File: config.mk
export PLATFORM = ihp-sg13g2
export DESIGN_NAME = hci_core_sink_simple_flat
export DESIGN_NICKNAME = d
export VERILOG_FILES = /design/src/rtl/hci_core_sink_simple_pkg.sv /design/src/rtl/hci_core_sink_simple_if.sv /design/src/rtl/hci_core_sink_simple_fifo.sv /design/src/rtl/hci_core_sink_simple.sv /design/src/flat_wrapper.sv
export SDC_FILE = /design/constraint.sdc
export NUM_CORES = 1
export LEC_CHECK = 0
export BUFFER_PORTS_ARGS = -buffer_cell sg13g2_buf_2
export CORE_ASPECT_RATIO = 0.7
export CORE_MARGIN = 20
export CORE_UTILIZATION = 55
export CTS_BUF_LIST = sg13g2_buf_16
export DETAILED_ROUTE_END_ITERATION = 10
export HOLD_SLACK_MARGIN = 0.05
export PLACE_DENSITY_LB_ADDON = 0.1
export SLEW_MARGIN = 20
export SYNTH_ARGS = -nofsm -noshare
export SYNTH_HDL_FRONTEND = slang
export SYNTH_SLANG_ARGS = --single-unit
File: constraint.sdc
create_clock -name clk_i -period 4 [get_ports clk_i]
set_input_delay 0 -clock clk_i [delete_from_list [all_inputs] [get_ports clk_i]]
set_output_delay 0 -clock clk_i [all_outputs]
set_load 0.03 [all_outputs]
File: src/rtl/hci_core_sink_simple_pkg.sv
// Shared types for the HCI core sink streamer: control/flag structs and FSM states.
package hci_core_sink_simple_pkg;

  localparam int HCI_ADDR_WIDTH = 32;
  localparam int HCI_CNT_WIDTH  = 16;

  typedef struct packed {
    logic                      req_start;
    logic [HCI_ADDR_WIDTH-1:0] base_addr;
    logic [HCI_ADDR_WIDTH-1:0] stride;
    logic [HCI_CNT_WIDTH-1:0]  tot_len;
  } hci_sink_simple_ctrl_t;

  typedef struct packed {
    logic                     ready_start;
    logic                     done;
    logic                     busy;
    logic [HCI_CNT_WIDTH-1:0] out_cnt;
  } hci_sink_simple_flags_t;

  typedef enum logic [1:0] {
    IDLE    = 2'd0,
    WORKING = 2'd1,
    DONE    = 2'd2
  } hci_streamer_state_t;

endpackage

File: src/rtl/hci_core_sink_simple_if.sv
// TCDM master port bundle and HWPE-Stream bundle used by the sink streamer.
interface hci_core_intf #(
  parameter int DW = 32
) ();
  logic            req;
  logic            gnt;
  logic [31:0]     add;
  logic            wen;
  logic [DW/8-1:0] be;
  logic [DW-1:0]   data;
  logic [DW/8-1:0] boffs;
  logic            lrdy;
  logic            r_valid;
  logic [DW-1:0]   r_data;

  modport master (
    output req, add, wen, be, data, boffs, lrdy,
    input  gnt, r_valid, r_data
  );

  modport slave (
    input  req, add, wen, be, data, boffs, lrdy,
    output gnt, r_valid, r_data
  );
endinterface

interface hwpe_stream_intf_stream #(
  parameter int DW = 32
) ();
  logic            valid;
  logic            ready;
  logic [DW-1:0]   data;
  logic [DW/8-1:0] strb;

  modport source (
    output valid, data, strb,
    input  ready
  );

  modport sink (
    input  valid, data, strb,
    output ready
  );
endinterface

File: src/rtl/hci_core_sink_simple_fifo.sv
// Small registered circular FIFO buffering {strb, data} beats between stream and TCDM.
module hci_core_sink_simple_fifo #(
  parameter int WIDTH = 36,
  parameter int DEPTH = 2
) (
  input  logic             clk_i,
  input  logic             rst_ni,
  input  logic             clear_i,
  input  logic             test_mode_i,
  input  logic             i_push_valid,
  output logic             o_push_ready,
  input  logic [WIDTH-1:0] i_push_data,
  output logic             o_pop_valid,
  input  logic             i_pop_ready,
  output logic [WIDTH-1:0] o_pop_data
);

  localparam int PW = (DEPTH > 1) ? $clog2(DEPTH) : 1;
  localparam int CW = $clog2(DEPTH + 1);

  logic [WIDTH-1:0] r_mem [DEPTH];
  logic [PW-1:0]    r_wr_ptr;
  logic [PW-1:0]    r_rd_ptr;
  logic [CW-1:0]    r_count;
  logic             w_push;
  logic             w_pop;
  logic             w_unused;

  function automatic logic [PW-1:0] ptr_inc(input logic [PW-1:0] p);
    return (p == PW'(DEPTH - 1)) ? '0 : p + PW'(1);
  endfunction

  assign o_push_ready = (r_count != CW'(DEPTH));
  assign o_pop_valid  = (r_count != '0);
  assign w_push       = i_push_valid & o_push_ready;
  assign w_pop        = i_pop_ready & o_pop_valid;
  assign o_pop_data   = r_mem[r_rd_ptr];
  assign w_unused     = test_mode_i;

  always_ff @(posedge clk_i or negedge rst_ni) begin
    if (!rst_ni) begin
      r_wr_ptr <= '0;
      r_rd_ptr <= '0;
      r_count  <= '0;
    end else if (clear_i) begin
      r_wr_ptr <= '0;
      r_rd_ptr <= '0;
      r_count  <= '0;
    end else begin
      if (w_push) r_wr_ptr <= ptr_inc(r_wr_ptr);
      if (w_pop)  r_rd_ptr <= ptr_inc(r_rd_ptr);
      case ({w_push, w_pop})
        2'b10:   r_count <= r_count + CW'(1);
        2'b01:   r_count <= r_count - CW'(1);
        default: r_count <= r_count;
      endcase
    end
  end

  // Storage needs no reset: r_count gates every read.
  always_ff @(posedge clk_i) begin
    if (w_push) r_mem[r_wr_ptr] <= i_push_data;
  end

endmodule

File: src/rtl/hci_core_sink_simple.sv
// Sink streamer: buffers an HWPE-Stream and writes it out as strided TCDM stores.
//   state   | meaning
//   IDLE    | waiting for req_start, ready_start high
//   WORKING | accepting beats and issuing writes until tot_len grants
//   DONE    | single-cycle done pulse, then back to IDLE
module hci_core_sink_simple
  import hci_core_sink_simple_pkg::*;
#(
  parameter int DATA_WIDTH = 32,
  parameter int FIFO_DEPTH = 2,
  parameter int CNT_WIDTH  = 16
) (
  input  logic                   clk_i,
  input  logic                   rst_ni,
  input  logic                   test_mode_i,
  input  logic                   clear_i,
  hci_core_intf.master           tcdm,
  hwpe_stream_intf_stream.sink   stream,
  input  hci_sink_simple_ctrl_t  ctrl_i,
  output hci_sink_simple_flags_t flags_o
);

  localparam int BW = DATA_WIDTH / 8;
  localparam int FW = DATA_WIDTH + BW;

  hci_streamer_state_t r_state;
  hci_streamer_state_t w_state_next;

  logic [31:0]          r_addr;
  logic [31:0]          r_stride;
  logic [CNT_WIDTH-1:0] r_tot_len;
  logic [CNT_WIDTH-1:0] r_in_cnt;
  logic [CNT_WIDTH-1:0] r_out_cnt;

  logic          w_start;
  logic          w_push;
  logic          w_grant;
  logic          w_last;
  logic          w_in_room;
  logic          w_fifo_ready;
  logic          w_fifo_valid;
  logic [FW-1:0] w_fifo_out;
  logic          w_unused;

  hci_core_sink_simple_fifo #(
    .WIDTH (FW),
    .DEPTH (FIFO_DEPTH)
  ) i_fifo (
    .clk_i        (clk_i),
    .rst_ni       (rst_ni),
    .clear_i      (clear_i),
    .test_mode_i  (test_mode_i),
    .i_push_valid (w_push),
    .o_push_ready (w_fifo_ready),
    .i_push_data  ({stream.strb, stream.data}),
    .o_pop_valid  (w_fifo_valid),
    .i_pop_ready  (w_grant),
    .o_pop_data   (w_fifo_out)
  );

  // Beats past tot_len are refused so the upstream keeps them.
  assign w_in_room    = (r_in_cnt < r_tot_len);
  assign stream.ready = (r_state == WORKING) & w_fifo_ready & w_in_room;
  assign w_push       = stream.valid & stream.ready;

  assign tcdm.req   = (r_state == WORKING) & w_fifo_valid;
  assign tcdm.add   = r_addr;
  assign tcdm.wen   = 1'b0;
  assign tcdm.data  = w_fifo_out[DATA_WIDTH-1:0];
  assign tcdm.be    = w_fifo_out[FW-1:DATA_WIDTH];
  assign tcdm.boffs = '0;
  assign tcdm.lrdy  = 1'b1;
  assign w_grant    = tcdm.req & tcdm.gnt;
  assign w_last     = (r_out_cnt == r_tot_len - CNT_WIDTH'(1));

  assign w_unused = ^{tcdm.r_valid, tcdm.r_data};

  always_ff @(posedge clk_i or negedge rst_ni) begin
    if (!rst_ni) r_state <= IDLE;
    else         r_state <= w_state_next;
  end

  always_comb begin
    w_state_next = r_state;
    w_start      = 1'b0;
    flags_o      = '0;
    case (r_state)
      IDLE: begin
        flags_o.ready_start = 1'b1;
        if (ctrl_i.req_start && !clear_i) begin
          w_start      = 1'b1;
          w_state_next = (ctrl_i.tot_len == '0) ? DONE : WORKING;
        end
      end
      WORKING: begin
        if (w_grant && w_last) w_state_next = DONE;
      end
      DONE: begin
        flags_o.done = 1'b1;
        w_state_next = IDLE;
      end
      default: w_state_next = IDLE;
    endcase
    if (clear_i) w_state_next = IDLE;
    flags_o.busy    = (r_state != IDLE);
    flags_o.out_cnt = HCI_CNT_WIDTH'(r_out_cnt);
  end

  always_ff @(posedge clk_i or negedge rst_ni) begin
    if (!rst_ni) begin
      r_addr    <= '0;
      r_stride  <= '0;
      r_tot_len <= '0;
      r_in_cnt  <= '0;
      r_out_cnt <= '0;
    end else if (clear_i) begin
      r_addr    <= '0;
      r_stride  <= '0;
      r_tot_len <= '0;
      r_in_cnt  <= '0;
      r_out_cnt <= '0;
    end else if (w_start) begin
      r_addr    <= ctrl_i.base_addr;
      r_stride  <= ctrl_i.stride;
      r_tot_len <= CNT_WIDTH'(ctrl_i.tot_len);
      r_in_cnt  <= '0;
      r_out_cnt <= '0;
    end else begin
      if (w_push) r_in_cnt <= r_in_cnt + CNT_WIDTH'(1);
      // Address wraps modulo 2^32 by design; no alignment checking.
      if (w_grant) begin
        r_addr    <= r_addr + r_stride;
        r_out_cnt <= r_out_cnt + CNT_WIDTH'(1);
      end
    end
  end

endmodule

File: src/flat_wrapper.sv
// flat-port wrapper written by rule: the top's interface ports become plain ports
module hci_core_sink_simple_flat import hci_core_sink_simple_pkg::*;
#(
  parameter int DATA_WIDTH = 32,
  parameter int FIFO_DEPTH = 2,
  parameter int CNT_WIDTH  = 16
)
  (clk_i, rst_ni, test_mode_i, clear_i, ctrl_i, flags_o, tcdm_req, tcdm_add, tcdm_wen, tcdm_be, tcdm_data, tcdm_boffs, tcdm_lrdy, tcdm_gnt, tcdm_r_valid, tcdm_r_data, stream_valid, stream_data, stream_strb, stream_ready);
  hci_core_intf #(.DW((32))) tcdm_i ();
  hwpe_stream_intf_stream #(.DW((32))) stream_i ();
  input  logic clk_i;
  input  logic rst_ni;
  input  logic test_mode_i;
  input  logic clear_i;
  input  hci_sink_simple_ctrl_t ctrl_i;
  output hci_sink_simple_flags_t flags_o;
  output wire logic [$bits(tcdm_i.req)-1:0] tcdm_req;
  output wire logic [$bits(tcdm_i.add)-1:0] tcdm_add;
  output wire logic [$bits(tcdm_i.wen)-1:0] tcdm_wen;
  output wire logic [$bits(tcdm_i.be)-1:0] tcdm_be;
  output wire logic [$bits(tcdm_i.data)-1:0] tcdm_data;
  output wire logic [$bits(tcdm_i.boffs)-1:0] tcdm_boffs;
  output wire logic [$bits(tcdm_i.lrdy)-1:0] tcdm_lrdy;
  input wire logic [$bits(tcdm_i.gnt)-1:0] tcdm_gnt;
  input wire logic [$bits(tcdm_i.r_valid)-1:0] tcdm_r_valid;
  input wire logic [$bits(tcdm_i.r_data)-1:0] tcdm_r_data;
  input wire logic [$bits(stream_i.valid)-1:0] stream_valid;
  input wire logic [$bits(stream_i.data)-1:0] stream_data;
  input wire logic [$bits(stream_i.strb)-1:0] stream_strb;
  output wire logic [$bits(stream_i.ready)-1:0] stream_ready;
  assign tcdm_req = tcdm_i.req;
  assign tcdm_add = tcdm_i.add;
  assign tcdm_wen = tcdm_i.wen;
  assign tcdm_be = tcdm_i.be;
  assign tcdm_data = tcdm_i.data;
  assign tcdm_boffs = tcdm_i.boffs;
  assign tcdm_lrdy = tcdm_i.lrdy;
  assign tcdm_i.gnt = tcdm_gnt;
  assign tcdm_i.r_valid = tcdm_r_valid;
  assign tcdm_i.r_data = tcdm_r_data;
  assign stream_i.valid = stream_valid;
  assign stream_i.data = stream_data;
  assign stream_i.strb = stream_strb;
  assign stream_ready = stream_i.ready;
  hci_core_sink_simple #(.DATA_WIDTH(DATA_WIDTH), .FIFO_DEPTH(FIFO_DEPTH), .CNT_WIDTH(CNT_WIDTH)) u_core (.clk_i(clk_i), .rst_ni(rst_ni), .test_mode_i(test_mode_i), .clear_i(clear_i), .tcdm(tcdm_i), .stream(stream_i), .ctrl_i(ctrl_i), .flags_o(flags_o));
endmodule
Yosys cells after proc, flatten, opt, wreduce, memory -nomap -nowiden
Memory sizes are Yosys's and may differ from the RTL's.
Cells that the tools add are included.
{ "word_totals": {"output_inout_bits": 95, "regBits": 118, "inputBits": 156, "word_cells": 80, "mem_count": 1, "ram_bits": 72} }
{ "op_classes": {"magnitude_cmp": 1, "eq_ne": 8, "n_reduce_logical": 14, "add_sub_neg": 8, "bitwise": 7, "n_mux": 32} }
{ "memory_table": {"columns": ["memory", "words", "word_bits", "rd", "rd_clocked_by_memory_dff", "write_ports", "line", "text"], "rows": [
  ["u_core.i_fifo.r_mem", 2, 36, 1, 0, 1, "hci_core_sink_simple_fifo.sv:21", "logic [WIDTH-1:0] r_mem [DEPTH];"]
]} }
{ "ops": {"columns": ["operator", "n"], "rows": [
  ["$mux W32", 5],
  ["$mux W16", 8],
  ["$add A16 B1 Y16 const B", 2],
  ["$add A32 B32 Y32", 1],
  ["$eq A16 B16 Y1", 1],
  ["$logic_not A16 Y1", 1],
  ["$lt A16 B16 Y1", 1],
  ["$sub A16 B1 Y16 const B", 1],
  ["$mux W1", 12],
  ["$mux W2", 5],
  ["$reduce_bool A2 Y1", 5],
  ["$reduce_bool A3 Y1", 3],
  ["$pmux W2 S2", 2],
  ["$and A1 B1 Y1", 7],
  ["$eq A2 B1 Y1 const B", 2],
  ["$eq A2 B2 Y1 const B", 2],
  ["$ne A3 B2 Y1 const B", 1],
  ["$ne A3 B3 Y1 const B", 1],
  ["$add A1 B1 Y1 const B", 2],
  ["$add A2 B1 Y2 const B", 1],
  ["$logic_and A1 B1 Y1", 2],
  ["$logic_not A2 Y1", 1],
  ["$ne A2 B2 Y1 const B", 1],
  ["$reduce_and A2 Y1", 1],
  ["2 further kinds", 2]
]} }

Depth between registers and ports, before layout
Gate-level depths: netlist of run 1.
{ "depth": {"ltp_word": 8, "ltp_mapped": 15, "mapped_depth_nobuf": 11} }

Modules after synthesis
A second synthesis of run 1 with hierarchy kept.
{ "unflattened": {"cells_unflattened": 1202, "area_unflattened_um2": 20110.3} }
{ "modules_own_cells": {"columns": ["module", "area_per_inst_um2", "cells_per_inst", "n_inst", "seq_area_each_um2"], "rows": [
  ["hci_core_sink_simple", 13907.0, 981, 1, 5584.7],
  ["hci_core_sink_simple_fifo", 6203.4, 221, 1, 3723.1]
]} }

Worst setup path after synthesis of run 1
Ideal clock, no wire load.
{ "synth_path": {"kind": "reg2reg", "startpoint": "register u_core.r_addr[0], in the netlist u_core.tcdm.add[0]", "endpoint": "register u_core.r_addr[14], in the netlist u_core.tcdm.add[14]", "slack_ns": 2.121, "path_buffers": 1, "stages_incl_launch_ff": 13, "t_required_ns": 3.876, "synth_period_minus_slack_ns": 1.879, "setup_time_ns": 0.124, "t_arrival_ns": 1.755, "path_cell_list": "dfrbpq_1 -> a21o_2 -> a221oi_1 -> or2_1 -> a21oi_2 -> a221oi_1 -> buf_4 -> and3_2 -> a21oi_2 -> o21ai_1 -> nand4_1 -> a221oi_1 -> nor3_2"} }
{ "synth_via": {"elab_chain_cells": 4} }
{ "synth_lines": {"columns": ["element", "line", "text"], "rows": [
  ["start, declared", "hci_core_sink_simple.sv:29", "logic [31:0] r_addr;"],
  ["start signal, assigned", "hci_core_sink_simple.sv:123", "r_addr <= ctrl_i.base_addr;"],
  ["start signal, assigned", "hci_core_sink_simple.sv:132", "r_addr <= r_addr + r_stride;"],
  ["$add A32 B32 Y32", "hci_core_sink_simple.sv:132", null],
  ["$mux W32", "hci_core_sink_simple.sv:131", "if (w_grant) begin"],
  ["$mux W32", "hci_core_sink_simple.sv:122", "end else if (w_start) begin"],
  ["$mux W32", "hci_core_sink_simple.sv:116", "end else if (clear_i) begin"]
]} }
No other way between the ends. The select of a mux whose other input is x is not followed.
A chain may end at the register's enable or synchronous reset.

Worst setup path after layout of run 1
{ "layout_path": {"startpoint": "register u_core.r_tot_len[1]", "endpoint": "memory u_core.i_fifo.r_mem[0][7]"} }
{ "layout_via": {"elab_chain_cells": 6} }
{ "layout_lines": {"columns": ["element", "line", "text"], "rows": [
  ["start, declared", "hci_core_sink_simple.sv:31", "logic [CNT_WIDTH-1:0] r_tot_len;"],
  ["start signal, assigned", "hci_core_sink_simple.sv:125", "r_tot_len <= CNT_WIDTH'(ctrl_i.tot_len);"],
  ["$lt A16 B16 Y1", "hci_core_sink_simple.sv:62", "assign w_in_room = (r_in_cnt < r_tot_len);"],
  ["$and A1 B1 Y1", "hci_core_sink_simple.sv:63", "assign stream.ready = (r_state == WORKING) & w_fifo_ready & w_in_room;"],
  ["$and A1 B1 Y1", "hci_core_sink_simple.sv:64", "assign w_push = stream.valid & stream.ready;"],
  ["$and A1 B1 Y1", "hci_core_sink_simple_fifo.sv:35", "assign w_push = i_push_valid & o_push_ready;"],
  ["$mux W1", "hci_core_sink_simple_fifo.sv:62", "if (w_push) r_mem[r_wr_ptr] <= i_push_data;"],
  ["$mux W1 (not written as such)", "hci_core_sink_simple_fifo.sv:62", null],
  ["end, declared", "hci_core_sink_simple_fifo.sv:21", null]
]} }
No other way between the ends.

==> qor.csv, run 1 <==
metric,value,unit
yosys_most_used_dff,dfrbpq_1,
post_cts_resized,0,
grt_use_total,10.76,%
grt_antenna_before_repair,0,
io_pins,251,
cts_tree,done,
post-route-period-util,67.99,%
syn_area,21070,µm²
areaGrowthSynthToFinish,28.70,%
path_max_fanout,8,
max_slew.worst_pin.slew,0.4416,ns
routed-via-count,10201,
pwr_density_cell,263.5,nW/µm²
status,"finished, violations left",
r2r-end,u_core.i_fifo.r_mem[0][7]$_DFFE_PP_,
hold_end,u_core.tcdm.add[27]$_DFFE_PN0P_,
slew_headroom,82.39,%
endpoint_kind,flop,
clkSlewWorstSetupHoldPaths,0.02,ns
layout.cells.non_filler,1736,
chipWidth,273.9,µm
grt_pass1_vias,10594,
clock_skew,0.007177,ns
synth_cell_types,42,
yosysTopAreaCell,dfrbpq_1,
path_class,flop to flop,
metal3_length,20670,µm
ys_seq_area_share,44.19,%
rrSetupSlack,1.28,ns
htree_num_levels,5,
nets,1892,
cts-root-buf,buf_16,
total_power,7.143,mW
dp_hpwl,34720,µm
reg2regPathDepth,13,
crit_arrival,2.89,ns
netlist_top_cells_count,"190 x dfrbpq_1, 169 x nand2_1, 123 x a21oi_1, 123 x mux2_1, 100 x nor2_1",
wl_metal4,934,µm
syn_inst,1295,
utilization,73.20,%
synth_top_area_share,44.19,%
yosys.cell_count.top_type,dfrbpq_1,
worst_hold_startpoint,ctrl_i[75],
postCtsSetupBuffers,0,
grt_max_degree,17,
cts_buffers,49,
clock-sinks,190,
ant_nets,0,
setup_violations,0,
avgSynthCellArea,16.27,µm²
min_delay_path_depth,4,
totalWireLength,46910,µm
insertion_delay,0.29,ns
finalMaxSlewViolations,0,
drt_first_pass_iters,5,
drv_fanout,1,
antennaDiodeCount,0,
overflow,0,
rows,42,
start_util,56.88,%
reg2reg_from,u_core.r_tot_len[1]$_DFFE_PN0P_,
cp.required,4.17,ns
synth_area_leaders,"dfrbpq_1 44%, mux2_1 11%, nand2_1 5.8%, a21oi_1 5.3%, nor2_1 3.4%",
violations,max-fanout violations,
portBuffers,210,
max-vdd-ir-drop,3310,µV
hold_viol_final,0,
core-area,37040,µm²
fmax,367.7,MHz
place.gp.congestion,0.5704,
start_kind,flop,
power_leakage,840.0,nW
fin_crit,2.720,ns
ys_warn_count,1,
rsz0062_at_grt,false,
grt_pass1_wl,71590,µm
drive_gt1_share,16.36,%
wl_metal2,25290,µm
tapCellCount,0,
max_cap_viol_count,0,
die_h,203.7,µm
synth_seq_cells,190,
drtIter0Drc,395,
setup_tns,0,ns
cts.path.max_buffers,3,
route.detailed.drc,0,
avgViaCountPerCell,5.876,
place_inst,1564,
die-area,55810,µm²
post_drt_wl_per_cell,27.02,µm
hp-class,input port to flop,
[per-layer routing]
layer | vias up | part of all wire [%] | GRT usage [%]
Metal1 | 5369 | - | -
Metal2 | 4617 | 54 | 26.69
Metal3 | 211 | 44 | 17.30
Metal4 | 4 | 2.0 | 0.06976
Metal5 | - | 0.026 | 0
[critical path, cell delays in order (launching register included)]
cell and delay, ns:
dfrbpq_1 0.26, nand2_1 0.12, o21ai_1 0.12, a22oi_1 0.08, a221oi_1 0.11, o21ai_1 0.12
a22oi_1 0.13, a21oi_1 0.08, nor4_1 0.21, nor3_1 0.17, nor2_1 0.38, buf_1 0.31
buf_1 0.27, mux2_1 0.21
[timing repair]
action,CTS,global route
setup endpoints to repair,0,0
hold endpoints to repair,154,0
hold buffers,121,0
[cell type report]
type,count,area (µm²)
Sequential cell,190,9308
Tie cell,78,566.1
Clock inverter,2,10.89
Fill cell,1611,9925
Timing Repair Buffer,430,4600
Clock buffer,49,2223
Inverter,51,279.4
Multi-Input combinational cell,936,10120
[sequential cells by signal, indices dropped and copies added, names as in the netlist]
name                    cells
u_core.i_fifo.r_count       2
u_core.i_fifo.r_mem        72
u_core.i_fifo.r_rd_ptr      1
u_core.i_fifo.r_wr_ptr      1
u_core.r_in_cnt            16
u_core.r_out_cnt           16
u_core.r_state              2
u_core.r_stride            32
u_core.r_tot_len           16
u_core.tcdm.add            32
[worst max-delay path by stage]
stage | from | endpoint | slack [ns] | cells after the start
after floorplan | u_core.tcdm.add[0]$_DFFE_PN0P_ | u_core.tcdm.add[14]$_DFFE_PN0P_ | 2.12 | 12
final | u_core.r_tot_len[1]$_DFFE_PN0P_ | u_core.i_fifo.r_mem[0][7]$_DFFE_PP_ | 1.28 | 13
after detailed placement | u_core.r_tot_len[1]$_DFFE_PN0P_ | u_core.i_fifo.r_mem[0][30]$_DFFE_PP_ | 1.29 | 13
after CTS | u_core.r_tot_len[1]$_DFFE_PN0P_ | u_core.i_fifo.r_mem[0][14]$_DFFE_PP_ | 1.28 | 13
after global routing | u_core.r_tot_len[1]$_DFFE_PN0P_ | u_core.i_fifo.r_mem[0][14]$_DFFE_PP_ | 0.94 | 13
after global placement | u_core.r_tot_len[0]$_DFFE_PN0P_ | u_core.i_fifo.r_mem[0][10]$_DFFE_PP_ | 1.38 | 13
[cell families after synthesis]
group / synth area share [%]
AO/OA/AOI/OAI: 11.10
buffers and inverters: 7.683
flip-flops: 44.19
multiplexers: 10.59
other: 0.06891
XOR/XNOR: 5.237
AND/OR/NAND/NOR: 21.13
[placed cells by master, fill, tap and decap left out, types with 36 or more instances in the layout]
| master | n |
|---|---|
| tiehi | 73 |
| buf_16 | 49 |
| dfrbpq_1 | 190 |
| dlygate4sd3_1 | 121 |
| nor3_1 | 36 |
| buf_2 | 210 |
| a21oi_1 | 123 |
| nand3_1 | 36 |
| nor2_1 | 100 |
| xnor2_1 | 46 |
| mux2_1 | 123 |
| buf_1 | 99 |
| nand2_1 | 169 |
| inv_1 | 52 |
| o21ai_1 | 49 |
[where the power goes]
group | switching (mW) | internal [mW] | total (mW)
sequential | 0.192 | 3.13 | 3.32
combinational | 0.705 | 0.644 | 1.35
clock | 0.697 | 1.78 | 2.47
[through the flow]
stage	worst slack (ns)	hold WS [ns]	area, µm²
2_1_floorplan	2.121	0.09701	21620
3_3_place_gp	1.378	0.1729	22900
3_5_place_dp	1.292	0.1750	22900
4_1_cts	1.281	0.07725	27110
5_1_grt	0.9415	0.1185	27110
6_report	1.280	0.1156	27110
Power figures use the tool's default switching activity.
==> run 2: changes to the inputs <==
==> constraint.sdc (replaced) <==
create_clock -name clk_i -period 2.7 [get_ports clk_i]
set_input_delay 0 -clock clk_i [delete_from_list [all_inputs] [get_ports clk_i]]
set_output_delay 0 -clock clk_i [all_outputs]
set_load 0.03 [all_outputs]
==> qor.csv, run 2 (synthesis gave the netlist of run 1 again) <==
metric,value,unit
areaGrowthSynthToFinish,29.01,%
totalWireLength,47090,µm
crit_arrival,2.65,ns
cp-endpoint,u_core.tcdm.add[21]$_DFFE_PN0P_,
htree_num_levels,5,
overflow,0,
cp.required,2.87,ns
fin_crit,2.481,ns
path_class,flop to flop,
cts-root-buf,buf_16,
final_cell_mix,"212 x buf_2, 190 x dfrbpq_1, 169 x nand2_1",
cts_tree,done,
r2r-end,u_core.tcdm.add[21]$_DFFE_PN0P_,
grt_use_total,10.94,%
hp-class,input port to flop,
internal_power,8.228,mW
core-area,37040,µm²
drtIter0Drc,498,
cts.path.max_buffers,3,
drv_fanout,1,
reg2regPathDepth,14,
drive_gt1_share,16.48,%
clock_power_share,34.7,%
grt_max_degree,17,
rrSetupSlack,0.22,ns
insertion_delay,0.29,ns
rsz0062_at_grt,false,
worst_hold_startpoint,clear_i,
start_util,56.88,%
drt_first_pass_iters,5,
io_pins,251,
start_kind,flop,
max-vdd-ir-drop,5116,µV
setup_violations,0,
die-area,55810,µm²
clock_skew,0.009507,ns
combPwrFrac,18.9,%
wl_metal4,994,µm
status,"finished, violations left",
endpoint_kind,flop,
routed-via-count,10324,
nFillCells,1588,
antennaDiodeCount,0,
clkSlewWorstSetupHoldPaths,0.02,ns
post_drt_wl_per_cell,27.05,µm
hold_viol_final,0,
dp_hpwl,35280,µm
fmax,403.1,MHz
die_h,203.7,µm
final_common_cell,buf_2,
portBuffers,210,
regMostFlops,u_core.i_fifo.r_mem,
largest_reg_flops,72,
slew_headroom,83.19,%
reg2reg_from,u_core.tcdm.add[9]$_DFFE_PN0P_,
post-route-period-util,91.88,%
place.gp.congestion,0.5736,
clock-sinks,190,
path_max_fanout,8,
setup_tns,0,ns
grt_pass1_wl,72770,µm
grt_antenna_before_repair,0,
avgViaCountPerCell,5.930,
crit_start,u_core.tcdm.add[9]$_DFFE_PN0P_,
grt_pass1_vias,10670,
pwr_density_cell,389.5,nW/µm²
max_cap_viol_count,0,
swShare,22.25,%
max_slew.worst_pin.slew,0.4216,ns
utilization,73.38,%
metal3_length,20900,µm
violations,max-fanout violations,
chipWidth,273.9,µm
rows,42,
finalMaxSlewViolations,0,
cts_buffers,49,
tapCellCount,0,
route.detailed.drc,0,
power_leakage,842.4,nW
ant_nets,0,
nets,1897,
wl_metal2,25190,µm
power_frac_seq,46.4,%
p_switching,2.355,mW
## run 2: cell count changes in the layout (fill, tap and decap cells not counted)
cell	before	now
buf_2	210	212
buf_1	99	100
buf_8	0	1
dlygate4sd3_1	121	122
## run 2: how the worst min path moves through the flow
| stage | to | cells past startpoint |
|---|---|---|
| final | u_core.r_stride[19]$_DFFE_PN0P_ | 3 |
| after global routing | u_core.tcdm.add[27]$_DFFE_PN0P_ | 4 |
| after CTS | u_core.tcdm.add[27]$_DFFE_PN0P_ | 4 |
| after detailed placement | u_core.r_stride[11]$_DFFE_PN0P_ | 3 |
| after global placement | u_core.r_stride[31]$_DFFE_PN0P_ | 3 |
| after floorplan | u_core.i_fifo.r_count[0]$_DFFE_PN0P_ | 0 |
## run 2: area by class of cell
class	instances	area (µm²)	share of cell area (%)
inverters	51	279.4	1.028
tie cells	78	566.1	2.083
multi-input cells	936	10120	37.25
flip-flops and latches	190	9308	34.25
repair buffers	435	4665	17.17
clock buffers	49	2223	8.179
clock inverters	2	10.89	0.04006
## run 2: critical path, stage by stage, from the launching register on
cell and delay, ns:
dfrbpq_1 0.28, xnor2_1 0.12, nor4_2 0.17, and2_1 0.13, and2_1 0.10, a221oi_1 0.08, buf_2 0.13, buf_1 0.12
a21oi_2 0.10, a21o_1 0.18, a221oi_1 0.11, nor4_1 0.26, nand2b_1 0.13, nand3_1 0.06, dlygate4sd3_1 0.38
## run 2: metal layers
| layer | global-route usage [%] | up-vias | part of all wire (%) |
|---|---|---|---|
| Metal5 | 0 | - | 0 |
| Metal4 | 0.1240 | 2 | 2.1 |
| Metal3 | 17.74 | 203 | 44 |
| Metal2 | 26.90 | 4735 | 53 |
| Metal1 | - | 5384 | - |
## run 2: power by group through the flow
stage	Sequential, mW	Clock (mW)	Combinational (mW)
after floorplan	4.86	0	1.38
after global placement	4.91	0	1.85
after detailed placement	4.93	0	1.88
after CTS	4.91	3.69	2.01
after global routing	4.96	3.80	2.17
final	4.91	3.67	2.00
## run 2: per-stage QoR
stage	instances	setup WS, ns	cell area (µm²)	hold slack (ns)	total power [mW]
2_1_floorplan	1371	0.8206	21620	0.09701	6.237
3_3_place_gp	1567	0.5130	22940	0.1715	6.758
3_5_place_dp	1567	0.4408	22940	0.1730	6.814
4_1_cts	1740	0.1102	27170	0.06154	10.61
5_1_grt	1741	0.07590	27180	0.07011	10.93
6_report	1741	0.2193	27180	0.09116	10.58
## run 2: timing repair
| item | CTS | global route |
|---|---|---|
| setup buffers | 0 | 1 |
| hold buffers | 122 | 0 |
| resized for setup | 0 | 0 |
| endpoints found under the setup margin | 0 | 2 |
| hold endpoints to repair | 154 | 0 |
==> run 3: changes to the inputs <==
--- a/config.mk
+++ b/config.mk
@@ -12,7 +12,7 @@
 export CTS_BUF_LIST = sg13g2_buf_16
 export DETAILED_ROUTE_END_ITERATION = 10
 export HOLD_SLACK_MARGIN = 0.05
-export PLACE_DENSITY_LB_ADDON = 0.1
+export PLACE_DENSITY = 0.8
 export SLEW_MARGIN = 20
 export SYNTH_ARGS = -nofsm -noshare
 export SYNTH_HDL_FRONTEND = slang
==> qor.csv, run 3 (synthesis gave the netlist of run 1 again) <==
metric,value,unit
grt_pass1_vias,10958,
cts_tree,done,
drt_first_pass_iters,5,
max-vdd-ir-drop,13940,µV
portBuffers,210,
insertion_delay,0.29,ns
rsz0062_at_grt,false,
drtIter0Drc,754,
multi_input_area,10130,µm²
htree_num_levels,5,
seqCellArea,9308,µm²
clkSlewWorstSetupHoldPaths,0.02,ns
grt_use_total,11.47,%
crit_path_frequent_cell,a221oi_1,
grt_pass1_wl,76600,µm
final_common_cell,buf_2,
dp_hpwl,35910,µm
final_cell_mix,"214 x buf_2, 190 x dfrbpq_1, 169 x nand2_1",
cpPeakStageDelay,0.39,ns
totalWireLength,49680,µm
max_cap_viol_count,0,
endpoint_kind,flop,
slew_headroom,80.36,%
cp.required,2.87,ns
crit_slowest_cell,dlygate4sd3_1,
overflow,0,
grt_antenna_before_repair,0,
status,"finished, violations left",
tapCellCount,0,
regMostFlops,u_core.i_fifo.r_mem,
pwr_density_cell,391.7,nW/µm²
clock-sinks,190,
place.gp.congestion,0.5776,
nets,1891,
path_class,flop to flop,
cts.path.max_buffers,3,
drive_gt1_share,16.77,%
post_drt_wl_per_cell,28.63,µm
core-area,37040,µm²
ant_nets,0,
violations,max-fanout violations,
die_h,203.7,µm
start_kind,flop,
die-area,55810,µm²
crit_chain,xnor2_1 > nor4_2 > and2_1 > and2_1 > a221oi_1 > buf_2 > buf_1 > a221oi_1 > a21oi_2 > a21oi_2 > xor2_1 > a221oi_1 > nor3_1 > dlygate4sd3_1,
cts-root-buf,buf_16,
power_leakage,854.6,nW
cts_buffers,49,
setup_tns,0,ns
avgViaCountPerCell,6.178,
rows,42,
areaGrowthSynthToFinish,28.85,%
path_max_fanout,8,
nFillCells,1522,
post-route-period-util,94.53,%
max_slew.worst_pin.slew,0.4925,ns
fin_crit,2.552,ns
place_inst,1562,
layout.cells.non_filler,1735,
io_pins,251,
antennaDiodeCount,0,
crit_arrival,2.72,ns
clock_skew,0.009029,ns
start_util,56.88,%
setup_violations,0,
finalMaxSlewViolations,0,
route.detailed.drc,0,
hold_viol_final,0,
routed-via-count,10719,
fmax,391.8,MHz
drv_fanout,1,
hp-class,input port to flop,
grt_max_degree,17,
chipWidth,273.9,µm
largest_reg_flops,72,
run 3: power breakdown:
part	internal, mW	switching (mW)	total (mW)
Sequential	4.63	0.296	4.93
Combinational	0.964	1.08	2.04
Clock	2.63	1.03	3.66
Total	8.23	2.40	10.6
run 3: worst paths after layout:
path / endpoint / start / slack (ns) / cells after the start
hold / removal: u_core.tcdm.add[27]$_DFFE_PN0P_ / ctrl_i[75] / 0.08 / 4
max in group asynchronous: u_core.r_stride[24]$_DFFE_PN0P_ / rst_ni / 1.57 / 5
min in group asynchronous: u_core.r_tot_len[10]$_DFFE_PN0P_ / rst_ni / 0.31 / 2
setup / recovery: u_core.tcdm.add[26]$_DFFE_PN0P_ / u_core.tcdm.add[9]$_DFFE_PN0P_ / 0.15 / 14
hold reg to reg: u_core.r_state[1]$_DFFE_PN0P_ / u_core.r_state[1]$_DFFE_PN0P_ / 0.31 / 1
setup reg to reg: u_core.tcdm.add[26]$_DFFE_PN0P_ / u_core.tcdm.add[9]$_DFFE_PN0P_ / 0.15 / 14
run 3: final cells by class:
class | instances | share of cell area, %
multi-input cells | 936 | 37.33
flip-flops and latches | 190 | 34.29
repair buffers | 429 | 17.03
clock buffers | 49 | 8.189
tie cells | 78 | 2.086
inverters | 51 | 1.029
clock inverters | 2 | 0.04011
run 3: metal layers:
layer	vias up	routed length [µm]	global-route usage, %
Metal1	5366	-	-
Metal2	4994	26410	29.43
Metal3	359	21160	17.45
Metal4	0	2106	0.3720
Metal5	-	0	0
run 3: through the flow:
step	utilization (%)	power (mW)	hold WS, ns	setup slack, ns	instance area, µm²
final	73.29	10.63	0.08044	0.1476	27140
after global routing	73.29	10.97	0.06439	0.01565	27140
after CTS	73.24	10.60	0.05042	0.02733	27130
after detailed placement	61.88	6.823	0.1739	0.3757	22920
after global placement	61.88	6.742	0.1738	0.4888	22920
after floorplan	-	6.237	0.09701	0.8206	21620
run 3: critical path, delay by kind of cell, from the launching register on:
family,cells,cell delay (ns)
AOI/OAI and AO/OA,5,0.68
buffers and inverters,3,0.66
and+or+nand+nor,4,0.52
xor gates and xnor gates,2,0.29
DFF,1,0.29
run 3: repair_timing:
action	4_1_cts	5_1_grt
hold endpoints to repair	153	0
setup buffers	0	1
endpoints found under the setup margin	0	3
hold buffers	121	0
gates resized for setup	0	1
